**src/rtl/ps2_key_decoder.sv**
```systemverilog
// PS/2 scan-code consumer: pops bytes from the receive FIFO, folds E0/F0
// prefixes into single make/break events, tracks Shift / Caps Lock and
// presents each event with its ASCII translation.
//
// state | meaning
// ------+-----------------------------------------------------------
// IDLE  | waiting for ready; captures the FIFO head and strobes a pop
// POP   | pop strobe low; decodes the captured byte and registers it
module ps2_key_decoder #(
    parameter int CNT_W = 8
) (
    input  logic             clk,
    input  logic             clrn,
    input  logic [7:0]       data,
    input  logic             ready,
    input  logic             overflow,
    output logic             nextdata_n,
    output logic             key_valid,
    output logic [7:0]       key_code,
    output logic             key_ext,
    output logic             key_down,
    output logic [7:0]       ascii,
    output logic             shift,
    output logic             caps_lock,
    output logic [CNT_W-1:0] key_count,
    output logic             err
);

    localparam logic [7:0] CODE_EXT    = 8'hE0;
    localparam logic [7:0] CODE_BRK    = 8'hF0;
    localparam logic [7:0] CODE_LSHIFT = 8'h12;
    localparam logic [7:0] CODE_RSHIFT = 8'h59;
    localparam logic [7:0] CODE_CAPS   = 8'h58;

    typedef enum logic {
        IDLE = 1'b0,
        POP  = 1'b1
    } state_t;

    state_t     state;
    logic [7:0] byte_r;
    logic [7:0] held_code;
    logic       held_valid;
    logic       ext_pend;
    logic       brk_pend;

    logic       is_letter;
    logic [4:0] letter_idx;
    logic       is_digit;
    logic [3:0] digit_idx;
    logic [7:0] ascii_nxt;
    logic       is_shift_code;
    logic       is_new_press;

    assign is_shift_code = (byte_r == CODE_LSHIFT) || (byte_r == CODE_RSHIFT);
    assign is_new_press  = !held_valid || (byte_r != held_code);

    // Classify the captured scan code as a letter or digit and find its index
    always_comb begin
        is_letter  = 1'b0;
        letter_idx = 5'd0;
        is_digit   = 1'b0;
        digit_idx  = 4'd0;
        case (byte_r)
            8'h1C: begin is_letter = 1'b1; letter_idx = 5'd0;  end
            8'h32: begin is_letter = 1'b1; letter_idx = 5'd1;  end
            8'h21: begin is_letter = 1'b1; letter_idx = 5'd2;  end
            8'h23: begin is_letter = 1'b1; letter_idx = 5'd3;  end
            8'h24: begin is_letter = 1'b1; letter_idx = 5'd4;  end
            8'h2B: begin is_letter = 1'b1; letter_idx = 5'd5;  end
            8'h34: begin is_letter = 1'b1; letter_idx = 5'd6;  end
            8'h33: begin is_letter = 1'b1; letter_idx = 5'd7;  end
            8'h43: begin is_letter = 1'b1; letter_idx = 5'd8;  end
            8'h3B: begin is_letter = 1'b1; letter_idx = 5'd9;  end
            8'h42: begin is_letter = 1'b1; letter_idx = 5'd10; end
            8'h4B: begin is_letter = 1'b1; letter_idx = 5'd11; end
            8'h3A: begin is_letter = 1'b1; letter_idx = 5'd12; end
            8'h31: begin is_letter = 1'b1; letter_idx = 5'd13; end
            8'h44: begin is_letter = 1'b1; letter_idx = 5'd14; end
            8'h4D: begin is_letter = 1'b1; letter_idx = 5'd15; end
            8'h15: begin is_letter = 1'b1; letter_idx = 5'd16; end
            8'h2D: begin is_letter = 1'b1; letter_idx = 5'd17; end
            8'h1B: begin is_letter = 1'b1; letter_idx = 5'd18; end
            8'h2C: begin is_letter = 1'b1; letter_idx = 5'd19; end
            8'h3C: begin is_letter = 1'b1; letter_idx = 5'd20; end
            8'h2A: begin is_letter = 1'b1; letter_idx = 5'd21; end
            8'h1D: begin is_letter = 1'b1; letter_idx = 5'd22; end
            8'h22: begin is_letter = 1'b1; letter_idx = 5'd23; end
            8'h35: begin is_letter = 1'b1; letter_idx = 5'd24; end
            8'h1A: begin is_letter = 1'b1; letter_idx = 5'd25; end
            8'h45: begin is_digit  = 1'b1; digit_idx  = 4'd0;  end
            8'h16: begin is_digit  = 1'b1; digit_idx  = 4'd1;  end
            8'h1E: begin is_digit  = 1'b1; digit_idx  = 4'd2;  end
            8'h26: begin is_digit  = 1'b1; digit_idx  = 4'd3;  end
            8'h25: begin is_digit  = 1'b1; digit_idx  = 4'd4;  end
            8'h2E: begin is_digit  = 1'b1; digit_idx  = 4'd5;  end
            8'h36: begin is_digit  = 1'b1; digit_idx  = 4'd6;  end
            8'h3D: begin is_digit  = 1'b1; digit_idx  = 4'd7;  end
            8'h3E: begin is_digit  = 1'b1; digit_idx  = 4'd8;  end
            8'h46: begin is_digit  = 1'b1; digit_idx  = 4'd9;  end
            default: ;
        endcase
    end

    // Translate to ASCII using the modifier state from before this byte
    always_comb begin
        ascii_nxt = 8'h00;
        if (!ext_pend) begin
            if (is_letter) begin
                ascii_nxt = ((shift ^ caps_lock) ? 8'h41 : 8'h61) + {3'b000, letter_idx};
            end else if (is_digit) begin
                if (!shift) begin
                    ascii_nxt = 8'h30 + {4'b0000, digit_idx};
                end else begin
                    case (digit_idx)
                        4'd0:    ascii_nxt = 8'h29;
                        4'd1:    ascii_nxt = 8'h21;
                        4'd2:    ascii_nxt = 8'h40;
                        4'd3:    ascii_nxt = 8'h23;
                        4'd4:    ascii_nxt = 8'h24;
                        4'd5:    ascii_nxt = 8'h25;
                        4'd6:    ascii_nxt = 8'h5E;
                        4'd7:    ascii_nxt = 8'h26;
                        4'd8:    ascii_nxt = 8'h2A;
                        default: ascii_nxt = 8'h28;
                    endcase
                end
            end else begin
                case (byte_r)
                    8'h29:   ascii_nxt = 8'h20;
                    8'h5A:   ascii_nxt = 8'h0D;
                    8'h66:   ascii_nxt = 8'h08;
                    default: ascii_nxt = 8'h00;
                endcase
            end
        end
    end

    // Pop/decode FSM with registered event, modifier and press-count outputs
    always_ff @(posedge clk or negedge clrn) begin
        if (!clrn) begin
            state      <= IDLE;
            byte_r     <= 8'h00;
            nextdata_n <= 1'b1;
            key_valid  <= 1'b0;
            key_code   <= 8'h00;
            key_ext    <= 1'b0;
            key_down   <= 1'b0;
            ascii      <= 8'h00;
            shift      <= 1'b0;
            caps_lock  <= 1'b0;
            key_count  <= '0;
            err        <= 1'b0;
            held_valid <= 1'b0;
            held_code  <= 8'h00;
            ext_pend   <= 1'b0;
            brk_pend   <= 1'b0;
        end else begin
            key_valid <= 1'b0;
            if (overflow) begin
                err <= 1'b1;
            end
            case (state)
                IDLE: begin
                    if (ready) begin
                        byte_r     <= data;
                        nextdata_n <= 1'b0;
                        state      <= POP;
                    end
                end
                POP: begin
                    nextdata_n <= 1'b1;
                    state      <= IDLE;
                    if (byte_r == CODE_EXT) begin
                        ext_pend <= 1'b1;
                    end else if (byte_r == CODE_BRK) begin
                        brk_pend <= 1'b1;
                    end else begin
                        key_valid <= 1'b1;
                        key_code  <= byte_r;
                        key_ext   <= ext_pend;
                        key_down  <= ~brk_pend;
                        ascii     <= ascii_nxt;
                        ext_pend  <= 1'b0;
                        brk_pend  <= 1'b0;
                        if (!brk_pend) begin
                            // a repeat of the held key pulses key_valid but is not a new press
                            if (is_new_press) begin
                                key_count  <= key_count + {{(CNT_W-1){1'b0}}, 1'b1};
                                held_code  <= byte_r;
                                held_valid <= 1'b1;
                                if (!ext_pend && (byte_r == CODE_CAPS)) begin
                                    caps_lock <= ~caps_lock;
                                end
                            end
                            if (!ext_pend && is_shift_code) begin
                                shift <= 1'b1;
                            end
                        end else begin
                            if (held_valid && (byte_r == held_code)) begin
                                held_valid <= 1'b0;
                            end
                            if (!ext_pend && is_shift_code) begin
                                shift <= 1'b0;
                            end
                        end
                    end
                end
                default: state <= IDLE;
            endcase
        end
    end

endmodule

```
**config.mk**
```make
export PLATFORM = asap7
export DESIGN_NAME = ps2_key_decoder
export DESIGN_NICKNAME = d
export VERILOG_FILES = /design/src/rtl/ps2_key_decoder.sv
export SDC_FILE = /design/constraint.sdc
export NUM_CORES = 1
export LEC_CHECK = 0
export BUFFER_PORTS_ARGS = -buffer_cell BUFx2_ASAP7_75t_R
export CAP_MARGIN = 20
export CELL_PAD_IN_SITES_DETAIL_PLACEMENT = 0
export CELL_PAD_IN_SITES_GLOBAL_PLACEMENT = 1
export CORE_ASPECT_RATIO = 0.5
export CORE_MARGIN = 1.5
export CORE_UTILIZATION = 45
export CORNER = BC
export CTS_BUF_LIST = BUFx4_ASAP7_75t_R BUFx8_ASAP7_75t_R
export DETAILED_ROUTE_END_ITERATION = 16
export PLACE_DENSITY = 0.77
export SYNTH_ARGS = -nofsm -noshare
export SYNTH_HDL_FRONTEND = slang
export SYNTH_SLANG_ARGS = --single-unit
```
**constraint.sdc**
```tcl
# times in ps, capacitances in fF
create_clock -name clk -period 330 [get_ports clk]
set_input_delay 33 -clock clk [delete_from_list [all_inputs] [get_ports clk]]
set_output_delay 33 -clock clk [all_outputs]
set_load 0.5 [all_outputs]
```
==> results.json, run 1 <==
{
  "grt_pass1_vias": 3097,
  "min_path_type": "in2async",
  "drt_iter0_markers": 151,
  "fmax_mhz": 3440,
  "critPathLaunch": "byte_r[7]",
  "synthDistinctLibCells": 44,
  "r2r_end": "ascii[3]",
  "cts_made_buffers": 5,
  "skew_ps": 2.86,
  "die-area_um2": 182,
  "ys.warnings.count": 1,
  "cts_hold_buffers": 4,
  "wl_per_cell_um": 2.07,
  "clk_latency_ps": 45,
  "cts_htree_levels": 2,
  "grt_max_degree": 35,
  "drcViolationCount": 0,
  "period_share": 0.880,
  "place_area_um2": 53.5,
  "clockRootBuffer": "BUFx4",
  "grt_pass1_wl_um": 1590,
  "vias": 3555,
  "critPathLaunchType": "flop",
  "stdcell_area_um2": 54.6,
  "dr_wl_m4_um": 95,
  "synthFlopType": "DFFASRHQNx1",
  "cp.required_ps": 371,
  "clock_sinks": 50,
  "setup_tns_ps": 0,
  "worstPathArrival_ps": 331,
  "die_w_um": 17.7,
  "critPathKind": "reg2reg",
  "core_area_um2": 103,
  "async_flop_share": 1.00,
  "dieHeight_um": 10.3,
  "clockBufferDepth": 2,
  "crit_end": "ascii[3]",
  "via_per_inst": 7.23,
  "p_per_area_mw_per_mm2": 13400,
  "worstMarginPinSlew_ps": 101,
  "initial_core_util": 0.471,
  "ir_worst_vdd_mv": 3.20,
  "dr.pass1.iters": 4,
  "numPortBuffers": 41,
  "drt.antenna.violating_nets": 0,
  "rsz0062_at_grt": "no",
  "cts_tree": "done",
  "final_nets": 451,
  "syn-instance-count": 355,
  "setup_violations": 0,
  "yosysSeqAreaShare": 0.392,
  "wl_m3_um": 462,
  "cts.clk_slew.worst_paths_ps": 21,
  "synth_seq_cells": 50,
  "io_pins": 43,
  "grtUsageTotal": 0.0665,
  "relSlewSlack": 0.684,
  "hold_violations": 0,
  "leakage_uw": 0.0296,
  "area_delta_synth_final_pct": 12.9,
  "r2r_setup_slack_ps": 40,
  "drv_slew": 0,
  "row_count": 26,
  "dpl.hpwl_um": 776,
  "maxCapViolCount": 0,
  "syn-cell-area_um2": 48.3,
  "antenna_cells": 0,
  "period_needed_ps": 290,
  "cts_setup_buffers": 0,
  "place_congestion": 0.567,
  "wl_um": 1020,
  "crit_fanout": 12,
  "worstSetupEndpointType": "flop",
  "syn_avg_cell_area_um2": 0.136,
  "overflow": 0,
  "worstRegToRegCells": 8,
  "wl_m2_um": 448,
  "regToRegStartpoint": "byte_r[7]",
  "outcome": "finished, final reports clean",
  "drive_gt1_frac": 0.334,
  "ctsResizeCount": 0
}
[Yosys cell counts, drive strengths merged (3+ instances only)]
cell type / instances / area, µm²
AND2: 18 / 1.75
AND3: 20 / 1.76
AND4: 11 / 1.12
AND5: 6 / 0.700
AO21: 22 / 1.92
AO22: 3 / 0.394
AO32: 8 / 0.933
AOI21: 3 / 0.350
AOI22: 3 / 0.437
BUF: 26 / 2.33
DFFASRHQN: 50 / 19.0
INV: 46 / 2.11
NAND2: 36 / 3.44
NOR2: 10 / 0.875
OA21: 24 / 2.45
OA211: 4 / 0.467
OA33: 3 / 0.437
OAI21: 7 / 0.816
OR2: 4 / 0.350
OR3: 13 / 1.15
OR4: 4 / 0.408
XNOR2: 18 / 2.93
[registers in the layout (all words and copies together) (netlist names)]
name and flops:
key_valid 1, key_down 1, state 1, nextdata_n 1
held_valid 1, held_code 8, err 1, key_code 8
shift 1, caps_lock 1, brk_pend 1, byte_r 8
ext_pend 1, ascii 7, key_ext 1, key_count 8
[layout make-up]
class / instances / area (µm²)
multi-input cells: 231 / 24.9
repair buffers: 54 / 4.07
clock buffers: 6 / 0.685
tie cells: 51 / 2.23
inverters: 46 / 2.11
fillers: 547 / 48.2
clock inverters: 2 / 0.146
well taps: 52 / 1.52
flip-flops and latches: 50 / 19.0
[critical path: stages (launching register included)]
cell,delay [ps]
DFFASRHQNx1,73
AND2x4,33
AND3x1,33
AOI22x1,19
AND4x1,28
AND4x1,36
NAND2x1,11
OR4x1,26
AO32x1,23
[cell families (layout without fill, tap and decap cells)]
family,count (synthesis),in the layout,share of synthesized area
AO/OA/AOI/OAI,86,86,0.199
XOR/XNOR,20,20,0.0672
buffers and inverters,72,108,0.0920
flip-flops,50,50,0.392
other,2,51,0.00181
AND/OR/NAND/NOR,125,125,0.248
[through the flow]
step | util | instances | setup WS [ps] | power [µW] | hold WS (ps)
CTS | 0.531 | 492 | 44.2 | 734 | 4.30
global placement | 0.520 | 480 | 48.5 | 604 | 38.3
global route | 0.531 | 492 | 35.1 | 756 | 4.64
finish | 0.531 | 492 | 39.5 | 731 | 3.46
floorplan | - | 404 | 79.9 | 549 | 7.21
detailed placement | 0.520 | 480 | 48.5 | 607 | 38.6
[worst min-delay path by stage]
| stage | from | end |
|---|---|---|
| after floorplan | clrn | nextdata_n |
| after global placement | nextdata_n | nextdata_n |
| after detailed placement | nextdata_n | nextdata_n |
| after CTS | clrn | key_code[5] |
| after global routing | clrn | byte_r[7] |
| final | clrn | key_code[5] |
[layer usage]
metal  track usage  vias to the layer above  part of all wire
M1               -                     1327                 -
M2           0.174                     1957              0.44
M3           0.117                      240              0.45
M4          0.0250                       31             0.093
M5         0.00889                        0             0.014
M6               0                        0                 0
M7               0                        -                 0
[placed cells by master, fill, tap and decap left out, drive strengths merged, types with 11 or more instances in the layout]
master	count
DFFASRHQN	50
INV	48
NAND2	36
OA21	24
XNOR2	18
BUF	60
AND4	11
OR3	13
TIEHI	50
AND3	20
AO21	22
AND2	18
[report_power, final]
part | switching [µW] | total, µW | internal, µW
sequential | 48.4 | 303 | 254
combinational | 145 | 300 | 155
clock | 74.8 | 128 | 53.1
(Power assumes the default switching activity.)
==> run 2, diff against run 1 <==
CORE_MARGIN = default   (was 1.5)
==> results.json, run 2 (synthesized netlist as in run 1, its figures left out) <==
{
  "outcome": "finished, final reports clean",
  "area_delta_synth_final_pct": 12.7,
  "worstMarginPinSlew_ps": 170,
  "grt_pass1_wl_um": 1560,
  "hold_violations": 0,
  "holdPathStages": 2,
  "min-delay-start": "ready",
  "cts_made_buffers": 5,
  "dpl.hpwl_um": 746,
  "setup_violations": 0,
  "grt_max_degree": 51,
  "clk_latency_ps": 44,
  "critical_path.most_common_cell": "AND4x1",
  "place_area_um2": 53.5,
  "cts_tree": "done",
  "row_count": 26,
  "layout_common_cells": "50 x DFFASRHQNx1, 50 x TIEHIx1, 43 x BUFx2",
  "rsz0062_at_grt": "no",
  "crit_fanout": 13,
  "grt_pass1_vias": 3101,
  "period_share": 0.888,
  "cp_cell_sequence": "NOR2x1 -> AND3x1 -> AOI21x1 -> AND4x1 -> AND4x1 -> NAND2x1 -> OR4x1 -> AO32x1",
  "ctsResizeCount": 0,
  "skew_ps": 3.21,
  "drt_iter0_markers": 127,
  "cts_htree_levels": 2,
  "dr.pass1.iters": 4,
  "worstSetupEndpointType": "flop",
  "final_nets": 449,
  "worstRegToRegCells": 8,
  "initial_core_util": 0.472,
  "p_per_area_mw_per_mm2": 13400,
  "clock_sinks": 50,
  "wl_per_cell_um": 1.99,
  "antenna_cells": 0,
  "via_per_inst": 7.24,
  "die_w_um": 16.7,
  "cp.required_ps": 370,
  "numPortBuffers": 41,
  "hold_end": "nextdata_n",
  "drv_slew": 0,
  "stdcell_area_um2": 54.5,
  "regToRegStartpoint": "byte_r[3]",
  "clockBufferDepth": 2,
  "setup_tns_ps": 0,
  "crit_family": "simple AND/OR/NAND/NOR gates",
  "die-area_um2": 155,
  "critPathLaunch": "byte_r[3]",
  "critPathLaunchType": "flop",
  "crit_slowest_cell": "DFFASRHQNx1",
  "vias": 3547,
  "io_pins": 43,
  "relSlewSlack": 0.469,
  "r2r_end": "ascii[3]",
  "critPathMaxStageDelay_ps": 81,
  "leakage_uw": 0.0296,
  "cp_num_buf_inv": 0,
  "drive_gt1_frac": 0.331,
  "min_path_type": "in2reg",
  "grtUsageTotal": 0.0769,
  "fmax_mhz": 3410,
  "period_needed_ps": 293,
  "critPathKind": "reg2reg",
  "dieHeight_um": 9.33,
  "ir_worst_vdd_mv": 2.98,
  "place_congestion": 0.582,
  "drt.antenna.violating_nets": 0,
  "wl_um": 976,
  "cts.clk_slew.worst_paths_ps": 21,
  "maxCapViolCount": 0,
  "core_area_um2": 102,
  "drcViolationCount": 0,
  "overflow": 0,
  "worstPathArrival_ps": 333,
  "clockRootBuffer": "BUFx4",
  "r2r_setup_slack_ps": 37
}
## run 2: changes by cell type in the layout (fill, tap and decap cells not counted), sizes merged
cell	previous run	this run
BUF	60	58
## run 2: layout make-up
class,count,area (µm²)
tie cells,51,2.23
flip-flops and latches,50,19.0
clock buffers,6,0.685
multi-input cells,231,24.9
fillers,559,47.9
repair buffers,52,3.98
clock inverters,2,0.146
inverters,46,2.11
well taps,52,1.52
## run 2: how the worst max path moves through the flow
stage               slack [ps]            to  depth (start not counted)
floorplan                   80  key_count[6]                         10
global placement            51      ascii[3]                          8
detailed placement          43      ascii[3]                          8
CTS                         40      ascii[3]                          8
global route                28      ascii[3]                          8
finish                      37      ascii[3]                          8
## run 2: where the power goes
group | internal, µW | leakage (µW) | switching (µW)
Sequential | 255 | 0.00577 | 50.8
Clock | 53.1 | 0.000631 | 74.7
Combinational | 156 | 0.0232 | 140
## run 2: per-stage QoR
stage	power (µW)	setup WS, ps	hold WS, ps	util	std cells
6_report	730	37.1	0.319	0.532	490
5_1_grt	756	27.5	0.462	0.532	490
4_1_cts	734	40.4	0.116	0.532	490
3_5_place_dp	608	43.3	38.7	0.523	480
3_3_place_gp	604	51.3	38.2	0.523	480
2_1_floorplan	549	79.9	7.21	-	404
## run 2: worst reg2reg max path, stage delays in order (launching register included)
cell	delay [ps]
DFFASRHQNx1	81
NOR2x1	39
AND3x1	34
AOI21x1	13
AND4x1	27
AND4x1	35
NAND2x1	11
OR4x1	26
AO32x1	23
## run 2: timing repair
item / CTS / global route
setup buffers: 0 / 0
endpoints found under the hold margin: 2 / 0
hold buffers: 2 / 0
## run 2: routing by layer
| layer | part of all wire | GRT usage | routed length, µm | vias up |
|---|---|---|---|---|
| M7 | 0 | 0 | 0 | - |
| M6 | 0.0010 | 0.000407 | 1 | 0 |
| M5 | 0.019 | 0.0149 | 19 | 4 |
| M4 | 0.11 | 0.0267 | 109 | 28 |
| M3 | 0.45 | 0.136 | 443 | 257 |
| M2 | 0.41 | 0.198 | 403 | 1935 |
| M1 | - | - | - | 1323 |
==> run 3, diff against run 2 <==
PLACE_DENSITY = 0.87   (was 0.77)
==> results.json, run 3 (synthesized netlist as in run 1, its figures left out) <==
{
  "outcome": "finished, final reports clean",
  "drt.antenna.violating_nets": 0,
  "wl_um": 995,
  "cts_htree_levels": 2,
  "worstMarginPinSlew_ps": 176,
  "worst_hold_slack_ps": 7.90,
  "final_nets": 450,
  "grt_max_degree": 51,
  "clk_latency_ps": 46,
  "worstPathArrival_ps": 328,
  "drt_iter0_markers": 123,
  "crit_fanout": 10,
  "period_share": 0.897,
  "cts.clk_slew.worst_paths_ps": 22,
  "drive_gt1_frac": 0.333,
  "relSlewSlack": 0.451,
  "wl_m2_um": 410,
  "setup_violations": 0,
  "dieHeight_um": 9.33,
  "initial_core_util": 0.472,
  "worstRegToRegCells": 9,
  "leakage_uw": 0.0295,
  "cts_tree": "done",
  "core_area_um2": 102,
  "clock_sinks": 50,
  "clockBufferDepth": 2,
  "place_congestion": 0.559,
  "cts_hold_buffers": 1,
  "antenna_cells": 0,
  "grt_pass1_vias": 3089,
  "ctsResizeCount": 0,
  "dp_cells": 480,
  "hold_violations": 0,
  "grtUsageTotal": 0.0785,
  "numPortBuffers": 41,
  "rsz0062_at_grt": "no",
  "overflow": 0,
  "row_count": 26,
  "holdPathStages": 3,
  "critPathKind": "reg2reg",
  "clockRootBuffer": "BUFx4",
  "fillerInstances": 575,
  "grt_pass1_wl_um": 1580,
  "wl_m3_um": 448,
  "maxCapViolCount": 0,
  "period_needed_ps": 296,
  "drcViolationCount": 0,
  "setup_tns_ps": 0,
  "die-area_um2": 155,
  "post-route-util": 0.531,
  "dr_wl_m4_um": 114,
  "p_per_area_mw_per_mm2": 13200,
  "dpl.hpwl_um": 736,
  "drv_slew": 0,
  "fmax_mhz": 3380,
  "cts_setup_buffers": 0,
  "dr.pass1.iters": 4,
  "ir_worst_vdd_mv": 3.37,
  "wl_per_cell_um": 2.03,
  "io_pins": 43,
  "vias": 3617,
  "skew_ps": 3.97,
  "stdcell_count": 491,
  "total_power_uw": 718,
  "layout_common_cells": "50 x DFFASRHQNx1, 50 x TIEHIx1, 44 x BUFx2",
  "via_per_inst": 7.37,
  "cts_made_buffers": 5,
  "area_delta_synth_final_pct": 12.5,
  "worstSetupEndpointType": "flop",
  "critPathLaunchType": "flop",
  "die_w_um": 16.7,
  "min_path_type": "in2reg",
  "cp.required_ps": 362
}
==> run 3: cell types whose count changed in the layout (fill, tap and decap cells not counted) <==
cell,previous run,this run
BUFx2,43,44
BUFx3,8,9
BUFx6f,1,0
BUFx8,1,0
INVx2,5,6
INVx3,0,1
INVx4,2,1
==> run 3: worst paths after layout <==
check | startpoint | end | slack, ps
setup / recovery | byte_r[3] | key_count[7] | 34
min in group asynchronous | clrn | key_code[5] | 15
hold / removal | data[0] | byte_r[0] | 8
setup reg to reg | byte_r[3] | key_count[7] | 34
hold reg to reg | nextdata_n | nextdata_n | 39
max in group asynchronous | clrn | nextdata_n | 258
==> run 3: area by class of cell <==
cell class,instances,area [µm²],area share
clock buffers,5,0.510,0.00939
clock inverters,3,0.190,0.00349
inverters,46,2.11,0.0389
multi-input cells,231,24.9,0.457
flip-flops and latches,50,19.0,0.349
well taps,52,1.52,0.0279
tie cells,51,2.23,0.0410
repair buffers,53,3.99,0.0735
==> run 3: where the power goes <==
| group | leakage [µW] | total, µW | internal [µW] | switching, µW |
|---|---|---|---|---|
| clock | 0.000495 | 117 | 40.3 | 76.9 |
| combinational | 0.0232 | 298 | 155 | 142 |
| sequential | 0.00577 | 303 | 254 | 48.5 |
==> run 3: routing by layer <==
metal,vias to the layer above,share of wire,global-route usage
M1,1325,-,-
M3,280,0.45,0.139
M4,30,0.11,0.0250
M6,0,0,0
M2,1980,0.41,0.203
M7,-,0,0
M5,2,0.021,0.0168
==> run 3: worst max-delay path, cell delays in order (launching register included) <==
cell	delay (ps)
DFFASRHQNx1	76
BUFx3	31
XNOR2x2	28
AND4x1	14
NAND2x1	12
OA21x2	25
NAND2x2	11
OR4x1	37
OR4x1	33
XNOR2x1	10
==> run 3: stage by stage <==
step           setup slack [ps]  area, µm²
6_report                   34.1       54.4
5_1_grt                    27.3       54.4
4_1_cts                    39.1       54.2
3_5_place_dp               42.0       53.5
3_3_place_gp               44.2       53.5
2_1_floorplan              79.9       50.5
